===== src/rtl/sad_min_tracker.sv =====
// sad_min_tracker: pipelined minimum-SAD tracker for motion estimation.
// Each beat carries NUM_LANES candidate SADs. Stage 1 reduces a beat to its
// best masked lane and computes that lane's tag. Stage 2 folds the winner
// into a running minimum/tag pair that spans a search framed by start/cand_last.
//
// Handshake: cand_valid marks a beat as present in the cycle it is high.
// There is no ready signal. A beat is always accepted on the edge where
// cand_valid=1, and cand_last/lane_mask/base_tag/tag_stride are sampled with it.
// result_valid is a one-cycle qualifier. While it is high, min_sad, min_tag
// and found hold the final result of the search.
module sad_min_tracker #(
  parameter int NUM_LANES = 2,
  parameter int SAD_WIDTH = 13,
  parameter int TAG_WIDTH = 32
) (
  input  logic                           Clk,
  input  logic                           Reset,
  input  logic                           start,
  input  logic                           cand_valid,
  input  logic                           cand_last,
  input  logic [NUM_LANES*SAD_WIDTH-1:0] cand_sad,
  input  logic [NUM_LANES-1:0]           lane_mask,
  input  logic [TAG_WIDTH-1:0]           base_tag,
  input  logic [TAG_WIDTH-1:0]           tag_stride,
  input  logic                           read_sel,
  output logic [31:0]                    read_data,
  output logic [SAD_WIDTH-1:0]           min_sad,
  output logic [TAG_WIDTH-1:0]           min_tag,
  output logic                           found,
  output logic                           busy,
  output logic                           result_valid
);

  localparam int IDX_W = (NUM_LANES > 1) ? $clog2(NUM_LANES) : 1;

  // Beat reduction results (combinational)
  logic                 red_any;
  logic [SAD_WIDTH-1:0] red_sad;
  logic [IDX_W-1:0]     red_idx;
  logic [SAD_WIDTH-1:0] lane_sad;
  logic [TAG_WIDTH-1:0] red_tag;

  // Stage-1 registers
  logic                 s1_valid;
  logic                 s1_last;
  logic [SAD_WIDTH-1:0] s1_sad;
  logic [TAG_WIDTH-1:0] s1_tag;

  // Priority scan over the masked lanes. The comparison is strict, so a later
  // lane only wins when its SAD is smaller. On a tie the lowest index is kept.
  always_comb begin
    red_any  = 1'b0;
    red_sad  = '1;
    red_idx  = '0;
    lane_sad = '0;
    for (int i = 0; i < NUM_LANES; i++) begin
      lane_sad = cand_sad[i*SAD_WIDTH +: SAD_WIDTH];
      if (lane_mask[i] && (!red_any || (lane_sad < red_sad))) begin
        red_any = 1'b1;
        red_sad = lane_sad;
        red_idx = IDX_W'(i);
      end
    end
  end

  // The winning tag is base_tag + idx*tag_stride, built as a shift-add over
  // the index bits. It wraps naturally modulo 2^TAG_WIDTH.
  always_comb begin
    red_tag = base_tag;
    for (int b = 0; b < IDX_W; b++) begin
      if (red_idx[b]) begin
        red_tag = red_tag + (tag_stride << b);
      end
    end
  end

  // Stage 1 registers the beat winner. A fully masked beat still carries its
  // last flag, so the search can terminate on it.
  always_ff @(posedge Clk) begin
    if (Reset) begin
      s1_valid <= 1'b0;
      s1_last  <= 1'b0;
      s1_sad   <= '0;
      s1_tag   <= '0;
    end else begin
      s1_valid <= cand_valid & red_any;
      s1_last  <= cand_valid & cand_last;
      if (cand_valid && red_any) begin
        s1_sad <= red_sad;
        s1_tag <= red_tag;
      end
    end
  end

  // Stage 2 folds into the running minimum. start clears the running state and
  // drops whatever is in stage 1, including its last flag. The beat that
  // arrives with start is already in stage 1's input and is kept for the new search.
  always_ff @(posedge Clk) begin
    if (Reset) begin
      min_sad      <= '1;
      min_tag      <= '0;
      found        <= 1'b0;
      busy         <= 1'b0;
      result_valid <= 1'b0;
    end else if (start) begin
      min_sad      <= '1;
      min_tag      <= '0;
      found        <= 1'b0;
      busy         <= 1'b1;
      result_valid <= 1'b0;
    end else begin
      if (s1_valid && (s1_sad < min_sad)) begin
        min_sad <= s1_sad;
        min_tag <= s1_tag;
        found   <= 1'b1;
      end
      result_valid <= s1_last;
      if (s1_last) begin
        busy <= 1'b0;
      end
    end
  end

  // Memory-side readback: zero-extended view of the registered min or tag.
  always_comb begin
    read_data = '0;
    if (read_sel) begin
      read_data[SAD_WIDTH-1:0] = min_sad;
    end else begin
      read_data[TAG_WIDTH-1:0] = min_tag;
    end
  end

endmodule


===== config.mk =====
export PLATFORM = ihp-sg13g2
export DESIGN_NAME = sad_min_tracker
export DESIGN_NICKNAME = d
export VERILOG_FILES = /design/src/rtl/sad_min_tracker.sv
export SDC_FILE = /design/constraint.sdc
export NUM_CORES = 1
export LEC_CHECK = 0
export BUFFER_PORTS_ARGS = -buffer_cell sg13g2_buf_2
export CAP_MARGIN = 40
export CORE_MARGIN = 18
export CORE_UTILIZATION = 48
export DETAILED_ROUTE_END_ITERATION = 7
export GPL_TIMING_DRIVEN = 0
export PLACE_DENSITY = 0.72
export SLEW_MARGIN = 25
export SYNTH_ARGS = -nofsm -noshare
export SYNTH_HDL_FRONTEND = slang
export SYNTH_SLANG_ARGS = --single-unit

===== constraint.sdc =====
create_clock -name Clk -period 2.5 [get_ports Clk]
set_input_delay 0.25 -clock Clk [delete_from_list [all_inputs] [get_ports Clk]]
set_output_delay 0.25 -clock Clk [all_outputs]
set_load 0.01 [all_outputs]

### Word level (Yosys, flattened, before mapping)

Index checks and enable logic that the tools add are counted.

* add/sub/neg operators: 1
* magnitude comparators: 2
* multiplexer cells: 10
* bitwise gates (word level): 2
* reductions and logical operators: 7

Operator list (count)
* $mux W13: 3
* $add A32 B32 Y32: 1
* $mux W32: 1
* $lt A13 B13 Y1: 2
* $mux W19: 1
* $mux W1: 5
* $logic_and A1 B1 Y1: 3
* $and A1 B1 Y1: 2
* $reduce_bool A2 Y1: 1
* $reduce_or A2 Y1: 1
* $logic_not A1 Y1: 1
* $logic_or A1 B1 Y1: 1

* flip-flop bits (word level): 95
* output and inout port bits: 80
* logic and storage cells: 31

### Depth between registers and ports, before layout

Gate-level depths: netlist of run 1.

* depth after elaboration: 6
* gate-level depth with buffers: 15
* gate-level depth less buffers: 12

### Worst setup path after synthesis of run 1

No wires, ideal clock.

* path kind: input-to-reg
* start: input port cand_sad[21]
* end: register s1_tag[6]
* setup time: 0.126 ns
* arrival: 1.817 ns
* required time: 2.374 ns
* path slack: 0.557 ns
* stages on the path: 14
* path buffers: 2
* path through: nand4_1 -> and2_1 -> nor4_2 -> nand3_1 -> a221oi_1 -> nor3_1 -> o21ai_1 -> a221oi_1 -> nor3_1 -> buf_8 -> buf_8 -> o21ai_1 -> a21o_1 -> a21oi_1

* longest elaborated chain between the ends: 5
* elaborated cells between the ends (all ways): 7
* classes of those cells: order compare: 1; mux: 3; reduce/logical: 3

RTL lines
* start: declaration: RTL line 21 `input logic [NUM_LANES*SAD_WIDTH-1:0] cand_sad,`
* $lt A13 B13 Y1 (*): RTL line 58 `if (lane_mask[i] && (!red_any || (lane_sad < red_sad))) begin`
* $logic_or A1 B1 Y1 (*): RTL line 58
* $logic_and A1 B1 Y1 (*): RTL line 58
* $mux W1: RTL line 58
* $mux W32 or $logic_and A1 B1 Y1 (tied branches): RTL line 71, 88
* end signal: assignment: RTL line 90 `s1_tag <= red_tag;`
* end: declaration: RTL line 47 `logic [TAG_WIDTH-1:0] s1_tag;`

Every way passes the cells marked *; elsewhere a longest branch is shown, timed or not.
A chain may end at the register's enable or synchronous reset.

### Worst setup path in the final report of run 1

* start: register min_sad[0]
* end: register min_tag[24]

* longest elaborated chain between the ends: 2

RTL lines
* start: declaration: RTL line 27 `output logic [SAD_WIDTH-1:0] min_sad,`
* start signal: assignment: RTL line 113 `min_sad <= s1_sad;`
* $lt A13 B13 Y1: RTL line 112 `if (s1_valid && (s1_sad < min_sad)) begin`
* $logic_and A1 B1 Y1: RTL line 112
* end signal: assignment: RTL line 114 `min_tag <= s1_tag;`
* end: declaration: RTL line 28 `output logic [TAG_WIDTH-1:0] min_tag,`

Every way passes these cells.

==> results of run 1 <==
-- power groups by stage --
| stage | Sequential, mW | Combinational, mW | Clock, mW |
|---|---|---|---|
| final | 2.16 | 0.706 | 1.39 |
| after global routing | 2.16 | 0.781 | 1.47 |
| after CTS | 2.16 | 0.698 | 1.41 |
| after detailed placement | 2.18 | 0.694 | 0 |
| after global placement | 2.18 | 0.658 | 0 |
| after floorplan | 2.16 | 0.477 | 0 |
-- worst paths after layout --
kind	from	endpoint	cells past startpoint
max	min_sad[0]	min_tag[24]	16
min	cand_valid	s1_sad[12]	2
max reg2reg	min_sad[0]	min_tag[24]	16
min reg2reg	s1_tag[5]	s1_tag[5]	2
-- per-layer routing --
metal	part of all wire [%]	vias to the layer above	track usage [%]
Metal4	2.3	0	0
Metal5	0	-	0
Metal3	48	124	17.36
Metal1	-	4001	-
Metal2	50	3346	25.39
-- Yosys cell counts --
cell type	count
a221oi_1	24
or3_2	2
o21ai_1	119
buf_2	8
nor2_2	4
dfrbpq_1	95
or3_1	5
nand3b_1	8
and2_1	17
nor4_2	1
mux2_1	16
nand2_2	1
inv_4	1
and4_2	2
or2_1	12
xnor2_1	38
buf_8	7
buf_1	64
nor3_1	38
a22oi_1	10
nor4_1	5
buf_4	9
a21oi_2	4
xor2_1	21
nor3_2	1
a21oi_1	104
or2_2	4
nor2_1	70
and4_1	1
nand2b_1	23
and3_1	23
tiehi	1
nand4_1	9
nor2b_1	36
or4_1	3
nand2_1	85
nand3_1	60
a21o_1	13
or4_2	1
inv_1	49
-- registers in the layout (all words and copies together), names as in the netlist --
register and flops:
busy 1, found 1, min_sad 13, min_tag 32, result_valid 1, s1_last 1
s1_sad 13, s1_tag 32, s1_valid 1
-- what timing repair did --
| action | CTS | global route |
|---|---|---|
| endpoints found under the setup margin | 0 | 20 |
| gates resized for setup | 0 | 4 |
| setup buffers | 0 | 1 |
-- cell type report --
cell class	count	area, sq um
multi-input cells	760	7544
clock buffers	17	749.3
repair buffers	185	1604
inverters	50	277.6
tie cells	95	689.5
clock inverters	1	5.443
flip-flops and latches	95	4654
fillers	1537	10640
plain buffers	88	832.8
-- logic make-up (layout without fill, tap and decap cells) --
logic type             Yosys count  after routing
AO/OA/AOI/OAI                  274            274
XOR/XNOR                        59             59
buffers and inverters          138            341
flip-flops                      95             95
multiplexers                    16             16
other                            1             95
AND/OR/NAND/NOR                411            411
-- worst max-delay path: cells and delay by family, from the launching register on --
family	cells	cell delay, ns
buffers and inverters	5	0.63
AND/OR/NAND/NOR	5	0.54
flip-flops	1	0.23
AO/OA/AOI/OAI	6	0.77
-- through the flow --
stage / hold slack, ns / worst slack [ns] / util (%)
floorplan: 0.2544 / 0.5567 / -
global placement: 0.2837 / 0.1021 / 56.56
detailed placement: 0.2854 / -0.1515 / 57.74
CTS: 0.1108 / 0.1153 / 60.54
global route: 0.1038 / 0.001903 / 60.59
finish: 0.1254 / 0.1947 / 60.59
==> reports/qor.csv, run 1 <==
stage,metric,value,unit
outcome,status,finished with violations,
outcome,violations,fanout limit,
timing,rsz0062_at_grt,false,
cells_and_area,drive_gt1_share,15.96,%
timing,worst_pin_slew,0.3087,ns
power_and_ir_drop,leakage,746.8,nW
route,wl_per_cell,25.15,um
critical_path,path_max_fanout,8,
die,coreArea,26990,sq um
die,nWellTaps,0,
route,dr.pass1.iters,5,
clocking,tritoncts,built,
power_and_ir_drop,ir_drop,6833,uV
logic_synthesis,synth_comb_area_leader,simple AND/OR/NAND/NOR gates,
logic_synthesis,synthMuxAreaShare,2.180,%
clocking,insertion_delay,0.30,ns
logic_synthesis,synth_compound_area_share,20.30,%
die,row_count,43,
clocking,cts_hold_buf,0,
cells_and_area,mostFrequentLayoutCell,buf_2,
clocking,clockBufferDepth,2,
placed_design,port_buffers,140,
timing,skew,0.008672,ns
timing,fin_crit_sh,92.21,%
logic_synthesis,synthTopCellsByArea,"dfrbpq_1 (35%), o21ai_1 (8.1%), a21oi_1 (7.1%)",
power_and_ir_drop,pwr-share-clk,32.7,%
timing,period_minus_slack,2.305,ns
route,routed-via-count,7471,
logic_synthesis,netlist_area,13320,sq um
grt,grt_pass1_wl,50.08,mm
clocking,htree_num_levels,4,
logic_synthesis,yosys_warnings,1,
logic_synthesis,synth-xor-area-share,6.432,%
critical_path,path_cells,"nor2b_1, a221oi_1, o21ai_1, a221oi_1, o21ai_1, nand3_1, nand4_1, nand3_1, a221oi_1, nand2_1, buf_1, buf_2, buf_2, buf_2, buf_1, o21ai_1",
cells_and_area,final_cell_mix,"buf_2 (152), o21ai_1 (119), buf_1 (105)",
route,drtIter0Drc,329,
route,route.detailed.drc,0,
die,io_pins,178,
die,die_h,202.6,um
logic_synthesis,avgSynthCellArea,13.40,sq um
grt,grt_max_degree,17,
critical_path,cpPeakStageDelay,0.23,ns
power_and_ir_drop,power.share.switching,20.75,%
logic_synthesis,synth-simple-area-share,27.74,%
timing,max_freq,433.8,MHz
power_and_ir_drop,p_int,3.373,mW
grt,grt_pass1_vias,7701,
grt,grt_usage,10.47,%
clocking,cts_buffers,17,
placed_design,dp_hpwl,27.28,mm
placed_design,dpl_cell_area,15590,sq um
clocking,cts.clk_slew.worst_paths,0.03,ns
logic_synthesis,synth_cells,994,
die,start_util,49.33,%
timing,hold_viol_final,0,
logic_synthesis,yosys.area.top_type_share,34.95,%
critical_path,rrSetupSlack,0.19,ns
cells_and_area,fin_area,16360,sq um
job,cap_violations,0,
cells_and_area,fin_cells,1291,
die,die_area,41030,sq um
route,ant_nets,0,
die,die_x,202.6,um
grt,antenna_found_initial,0,
power_and_ir_drop,p_seq_share,50.7,%
min_path,min_path_type,in2reg,
placed_design,finalWeightedCongestion,0.5634,
timing,slew_headroom,87.69,%
power_and_ir_drop,power.density,260.3,nW/um^2
logic_synthesis,synth.distinct_cells,40,
timing,slew_violations,0,
critical_path,startpoint_type,flop,
critical_path,crit_required,2.67,ns
route,wl,32.46,mm
cells_and_area,antenna_cells,0,
route,metal2Wirelength,16.28,mm
power_and_ir_drop,pwr-share-comb,16.6,%
logic_synthesis,ys_seq_area_share,34.95,%
grt,grt_overflow,0,
critical_path,crit_type,reg2reg,
timing,setup_viol,0,
power_and_ir_drop,power,4.257,mW
cells_and_area,area_delta_synth_final,22.84,%
critical_path,crit_slowest_cell,dfrbpq_1,
clocking,clock-sinks,95,
clocking,cts_root_buf,buf_8,
route,avgViaCountPerCell,5.787,
route,dr_wl_metal3,15.45,mm
placed_design,placed_cells,1272,
critical_path,arrival,2.47,ns
route,dr_wl_metal4,733,um
logic_synthesis,ys_ff_latch,95,
logic_synthesis,synth_area_leader_cell,dfrbpq_1,
power_and_ir_drop,p_switching,0.8834,mW
timing,drv_fanout,1,
timing,fin_tns_setup,0,ns
cells_and_area,design.final.nets,1390,
critical_path,end_kind,flop,
(Power assumes the default switching activity.)
==> inputs of run 2 (changes only) <==
--- a/config.mk
+++ b/config.mk
@@ -12,6 +12,7 @@
 export DETAILED_ROUTE_END_ITERATION = 7
 export GPL_TIMING_DRIVEN = 0
 export PLACE_DENSITY = 0.72
+export REMOVE_ABC_BUFFERS = 1
 export SLEW_MARGIN = 25
 export SYNTH_ARGS = -nofsm -noshare
 export SYNTH_HDL_FRONTEND = slang
==> reports/qor.csv, run 2 (synthesized netlist as in run 1, its figures left out) <==
stage,metric,value,unit,change
power_and_ir_drop,p_switching,0.8939,mW,+1.2%
grt,grt_usage,10.31,%,-0.16 points
grt,grt_max_degree,17,,unchanged
timing,period_minus_slack,2.434,ns,+0.1292 ns
timing,slew_headroom,85.93,%,-1.8 points
clocking,insertion_delay,0.30,ns,about the same
placed_design,dpl_cell_area,15290,sq um,-1.9%
clocking,cts.clk_slew.worst_paths,0.03,ns,about the same
route,dr_wl_metal3,13.97,mm,-9.6%
die,io_pins,178,,unchanged
cells_and_area,fin_area,16220,sq um,-0.87%
placed_design,dp_hpwl,26.32,mm,-3.5%
min_path,min_path_type,in2reg,,
die,die_x,202.6,um,unchanged
timing,drv_fanout,1,,unchanged
cells_and_area,reg_top3,"min_tag x32, s1_tag x32",,
critical_path,rrSetupSlack,0.25,ns,+0.06 ns
die,nWellTaps,0,,unchanged
grt,grt_pass1_vias,7509,,-2.5%
grt,grt_overflow,0,,unchanged
route,metal2Wirelength,16.90,mm,+3.8%
outcome,violations,fanout limit,,
timing,worst_pin_slew,0.3529,ns,+0.04420 ns
cells_and_area,ff_latch_area,4654,sq um,unchanged
route,avgViaCountPerCell,5.884,,+1.7%
route,route.detailed.drc,0,,unchanged
grt,antenna_found_initial,0,,unchanged
critical_path,arrival,2.61,ns,+0.14 ns
timing,fin_crit_sh,97.38,%,+5.2 points
critical_path,startpoint_type,input port,,
placed_design,port_buffers,177,,+26%
die,die_area,41030,sq um,unchanged
min_path,holdCritStartpoint,start,,
cells_and_area,design.final.nets,1371,,-1.4%
clocking,htree_num_levels,4,,unchanged
power_and_ir_drop,power.density,262.4,nW/um^2,+0.84%
clocking,cts_buffers,17,,unchanged
route,routed.top_layer,Metal4,,
cells_and_area,final_cell_mix,"buf_2 (196), o21ai_1 (119), a21oi_1 (104)",,
cells_and_area,antenna_cells,0,,unchanged
timing,hold_slack,0.1177,ns,-0.007695 ns
power_and_ir_drop,power.share.switching,21.01,%,+0.25 points
placed_design,placed_cells,1248,,-1.9%
clocking,clockBufferDepth,2,,unchanged
cells_and_area,area_delta_synth_final,21.77,%,
route,wl_per_cell,25.35,um,+0.82%
cells_and_area,drive_gt1_share,19.34,%,+3.4 points
clocking,clock-sinks,95,,unchanged
power_and_ir_drop,leakage,746.9,nW,about the same
route,dr_wl_metal4,1.376,mm,+88%
route,routed-via-count,7485,,+0.19%
clocking,cts_hold_buf,0,,unchanged
timing,max_freq,410.8,MHz,-5.3%
route,ant_nets,0,,unchanged
critical_path,r2r_start,min_sad[1],,
route,drtIter0Drc,555,,+69%
critical_path,crit_type,in2reg,,
critical_path,path_max_fanout,8,,unchanged
die,coreArea,26990,sq um,unchanged
clocking,cts_root_buf,buf_8,,
cells_and_area,final_core_util,60.07,%,-0.52 points
clocking,tritoncts,built,,
cells_and_area,fin_cells,1272,,-1.5%
power_and_ir_drop,ir_drop,3487,uV,-49%
cells_and_area,multi_input_area,7573,sq um,+0.38%
timing,hold_viol_final,0,,unchanged
route,dr.pass1.iters,4,,-1
critical_path,critPathLaunch,lane_mask[0],,
grt,grt_pass1_wl,49.64,mm,-0.89%
critical_path,end_kind,flop,,
timing,slew_violations,0,,unchanged
cells_and_area,mostFrequentLayoutCell,buf_2,,
power_and_ir_drop,pwr-share-clk,33.3,%,+0.6 points
power_and_ir_drop,pwr-share-comb,16.1,%,-0.5 points
die,row_count,43,,unchanged
power_and_ir_drop,p_int,3.361,mW,-0.35%
outcome,status,finished with violations,,
placed_design,finalWeightedCongestion,0.5291,,-6.1%
critical_path,crit_required,2.68,ns,about the same
timing,setup_viol,0,,unchanged
power_and_ir_drop,power,4.256,mW,about the same
route,wl,32.25,mm,-0.67%
power_and_ir_drop,p_seq_share,50.6,%,about the same
die,start_util,49.33,%,unchanged
die,die_h,202.6,um,unchanged
cells_and_area,layout.filler_cells,1548,,+0.72%
timing,skew,0.01334,ns,+0.004667 ns
job,cap_violations,0,,unchanged
==> run 2: cell count changes in the layout (fill, tap and decap cells not counted) <==
cell / before / now
buf_8: 8 / 2
buf_4: 9 / 7
buf_2: 152 / 196
nor3_1: 38 / 34
nor3_2: 1 / 5
buf_1: 105 / 50
==> run 2: critical path, stage by stage <==
cell and delay, ns:
buf_2 0.07, buf_4 0.13, buf_8 0.09, inv_4 0.03, buf_4 0.10, and2_1 0.08
nor4_2 0.21, nand3_1 0.17, a221oi_1 0.17, buf_2 0.14, nor3_2 0.05, o21ai_1 0.14
a221oi_1 0.14, nor3_1 0.16, buf_4 0.14, buf_2 0.13, buf_4 0.14, mux2_1 0.17
nand2_1 0.04, a21oi_1 0.06
==> run 2: area by class of cell <==
| type | count | area share, % |
|---|---|---|
| Sequential cell | 95 | 28.70 |
| Multi-Input combinational cell | 760 | 46.70 |
| Inverter | 50 | 1.712 |
| Tie cell | 95 | 4.252 |
| Clock inverter | 1 | 0.03357 |
| Clock buffer | 17 | 4.621 |
| Timing Repair Buffer | 254 | 13.98 |
==> run 2: per-layer routing <==
| metal | track usage [%] | vias up |
|---|---|---|
| Metal1 | - | 3955 |
| Metal4 | 0.7013 | 0 |
| Metal5 | 0 | - |
| Metal2 | 25.89 | 3323 |
| Metal3 | 15.87 | 207 |
==> run 2: power by group through the flow <==
stage	logic, mW	registers [mW]	clock network (mW)
CTS	0.667	2.15	1.44
floorplan	0.401	2.16	0
finish	0.685	2.15	1.42
detailed placement	0.659	2.17	0
global route	0.762	2.16	1.50
global placement	0.627	2.17	0
==> run 2: worst paths after layout <==
| check | to | cells past startpoint |
|---|---|---|
| setup reg to reg | min_sad[3] | 16 |
| hold / removal | busy | 3 |
| hold reg to reg | result_valid | 1 |
| setup / recovery | s1_sad[4] | 20 |
==> run 2: per-stage QoR <==
step | setup TNS, ns | worst slack (ns)
2_1_floorplan | -32.65 | -0.6617
3_3_place_gp | -116.47 | -1.675
3_5_place_dp | -21.12 | -0.6881
4_1_cts | 0 | 0.02257
5_1_grt | -0.1960 | -0.04862
6_report | 0 | 0.06551
==> run 2: repair_timing <==
action	CTS	global route
endpoints found under the hold margin	0	0
pin swaps	2	8
gates resized for setup	11	28
setup buffers	2	4
endpoints found under the setup margin	46	73
==> inputs of run 3 (changes only) <==
--- a/config.mk
+++ b/config.mk
@@ -6,7 +6,8 @@
 export NUM_CORES = 1
 export LEC_CHECK = 0
 export BUFFER_PORTS_ARGS = -buffer_cell sg13g2_buf_2
-export CAP_MARGIN = 40
+export CAP_MARGIN = 20
+export CORE_ASPECT_RATIO = 0.7
 export CORE_MARGIN = 18
 export CORE_UTILIZATION = 48
 export DETAILED_ROUTE_END_ITERATION = 7
==> reports/qor.csv, run 3 (synthesized netlist as in run 1, its figures left out) <==
stage,metric,value,unit,change
route,wl_per_cell,26.35,um,+3.9%
critical_path,cpLargestDelayFamily,compound AO/OA/AOI/OAI gates,,
clocking,tritoncts,built,,
timing,hold_viol_final,0,,unchanged
cells_and_area,reg_top3,"min_tag x32, s1_tag x32",,
timing,period_minus_slack,2.345,ns,-0.08907 ns
critical_path,arrival,2.51,ns,-0.10 ns
die,coreArea,27040,sq um,+0.17%
min_path,whs_path_depth,2,,-1
timing,fin_tns_setup,0,ns,unchanged
cells_and_area,design.final.nets,1375,,+0.29%
power_and_ir_drop,power.density,263.1,nW/um^2,+0.24%
power_and_ir_drop,ir_drop,8087,uV,+130%
min_path,min_path_type,in2reg,,
critical_path,worst-path-stages,16,,-20%
cells_and_area,area_delta_synth_final,21.72,%,about the same
clocking,cts_buffers,17,,unchanged
power_and_ir_drop,leakage,754.8,nW,+1.0%
clocking,htree_num_levels,4,,unchanged
outcome,status,finished with violations,,
die,row_count,36,,-16%
grt,grt_max_degree,17,,unchanged
die,die_x,235.1,um,+16%
die,io_pins,178,,unchanged
grt,grt_pass1_wl,51.06,mm,+2.9%
job,cap_violations,0,,unchanged
grt,grt_usage,10.61,%,+0.30 points
timing,drv_fanout,1,,unchanged
critical_path,rr_worst_depth,16,,unchanged
cells_and_area,final_core_util,59.94,%,-0.13 points
timing,hold_slack,0.1257,ns,+0.007993 ns
route,route.detailed.drc,0,,unchanged
critical_path,end_kind,flop,,
critical_path,cpPeakStageDelay,0.23,ns,+0.02 ns
route,wl,33.62,mm,+4.3%
timing,setup_viol,0,,unchanged
route,avgViaCountPerCell,5.880,,about the same
timing,fin_crit_sh,93.82,%,-3.6 points
critical_path,cp_num_buf_inv,5,,-4
critical_path,startpoint_type,flop,,
cells_and_area,final_cell_mix,"buf_2 (189), o21ai_1 (119), a21oi_1 (104)",,
clocking,cts_root_buf,buf_8,,
power_and_ir_drop,power,4.264,mW,+0.20%
cells_and_area,mostFrequentLayoutCell,buf_2,,
cells_and_area,antenna_cells,0,,unchanged
timing,slew_headroom,86.27,%,+0.34 points
critical_path,path_max_fanout,8,,unchanged
route,ant_nets,0,,unchanged
timing,slew_violations,0,,unchanged
critical_path,crit_required,2.66,ns,-0.02 ns
clocking,insertion_delay,0.30,ns,about the same
route,drtIter0Drc,363,,-35%
route,dr.pass1.iters,4,,unchanged
route,routed-via-count,7503,,+0.24%
grt,grt_pass1_vias,7748,,+3.2%
die,die_area,41220,sq um,+0.47%
clocking,clock-sinks,95,,unchanged
timing,skew,0.003259,ns,-0.01008 ns
die,start_util,49.24,%,-0.086 points
grt,grt_overflow,0,,unchanged
grt,antenna_found_initial,0,,unchanged
critical_path,path_cells,"nor2b_1, a221oi_1, o21ai_1, a221oi_1, buf_2, o21ai_1, nand3_1, nand4_1, nand3_1, a221oi_1, buf_4, nand2_2, buf_2, buf_2, buf_2, o21ai_1",,
timing,max_freq,426.4,MHz,+3.8%
die,die_h,175.4,um,-13%
timing,worst_pin_slew,0.3443,ns,-0.008623 ns
clocking,cts_hold_buf,0,,unchanged
critical_path,crit_slowest_cell,a221oi_1,,
placed_design,finalWeightedCongestion,0.5168,,-2.3%
placed_design,port_buffers,177,,unchanged
cells_and_area,drive_gt1_share,18.73,%,-0.61 points
outcome,violations,fanout limit,,
placed_design,dp_hpwl,27.83,mm,+5.7%
clocking,clockBufferDepth,2,,unchanged
critical_path,crit_type,reg2reg,,
critical_path,worst_path_most_repeated_cell,buf_2,,
die,nWellTaps,0,,unchanged
clocking,cts.clk_slew.worst_paths,0.03,ns,about the same
[run 3: cell count changes in the layout (fill, tap and decap cells not counted), sizes merged]
cell	change
buf	+4
[run 3: power breakdown]
| part | switching [mW] | internal (mW) |
|---|---|---|
| logic | 0.415 | 0.280 |
| registers | 0.0324 | 2.12 |
| clock network | 0.456 | 0.958 |
| total | 0.903 | 3.36 |
[run 3: routing by layer]
| metal | track usage, % | wire (um) | vias to the layer above |
|---|---|---|---|
| Metal2 | 24.34 | 16900 | 3391 |
| Metal5 | 0 | 0 | - |
| Metal4 | 0.02113 | 704 | 0 |
| Metal3 | 18.61 | 16020 | 145 |
| Metal1 | - | - | 3967 |
[run 3: final timing paths]
check / from / to / slack [ns]
setup / recovery: min_sad[0] / min_tag[4] / 0.15
setup reg to reg: min_sad[0] / min_tag[4] / 0.15
hold reg to reg: s1_last / result_valid / 0.28
hold / removal: cand_valid / s1_sad[12] / 0.13
[run 3: area by class of cell]
cell class	instances	area, sq um
inverters	50	277.6
clock buffers	17	749.3
tie cells	95	689.5
flip-flops and latches	95	4656
multi-input cells	760	7564
repair buffers	258	2266
fillers	1545	10830
clock inverters	1	5.443
[run 3: timing repair]
action / 4_1_cts / 5_1_grt
setup buffers: 3 / 7
setup endpoints to repair: 45 / 61
gates resized for setup: 10 / 18
pin swaps: 2 / 4
[run 3: worst register-to-register path, stage by stage (launching register included)]
cell      delay [ns]
dfrbpq_2        0.22
nor2b_1         0.12
a221oi_1        0.10
o21ai_1         0.11
a221oi_1        0.09
buf_2           0.11
o21ai_1         0.09
nand3_1         0.13
nand4_1         0.07
nand3_1         0.13
a221oi_1        0.23
buf_4           0.18
nand2_2         0.11
buf_2           0.14
buf_2           0.12
buf_2           0.13
o21ai_1         0.11
[run 3: through the flow]
stage                     cells  setup slack, ns  instance area, sq um
after global routing       1276         -0.04791                 16210
after CTS                  1270         0.002207                 16090
after global placement     1177           -1.922                 14770
final                      1276           0.1546                 16210
after detailed placement   1249          -0.8208                 15290
after floorplan            1000          -0.6617                 13170
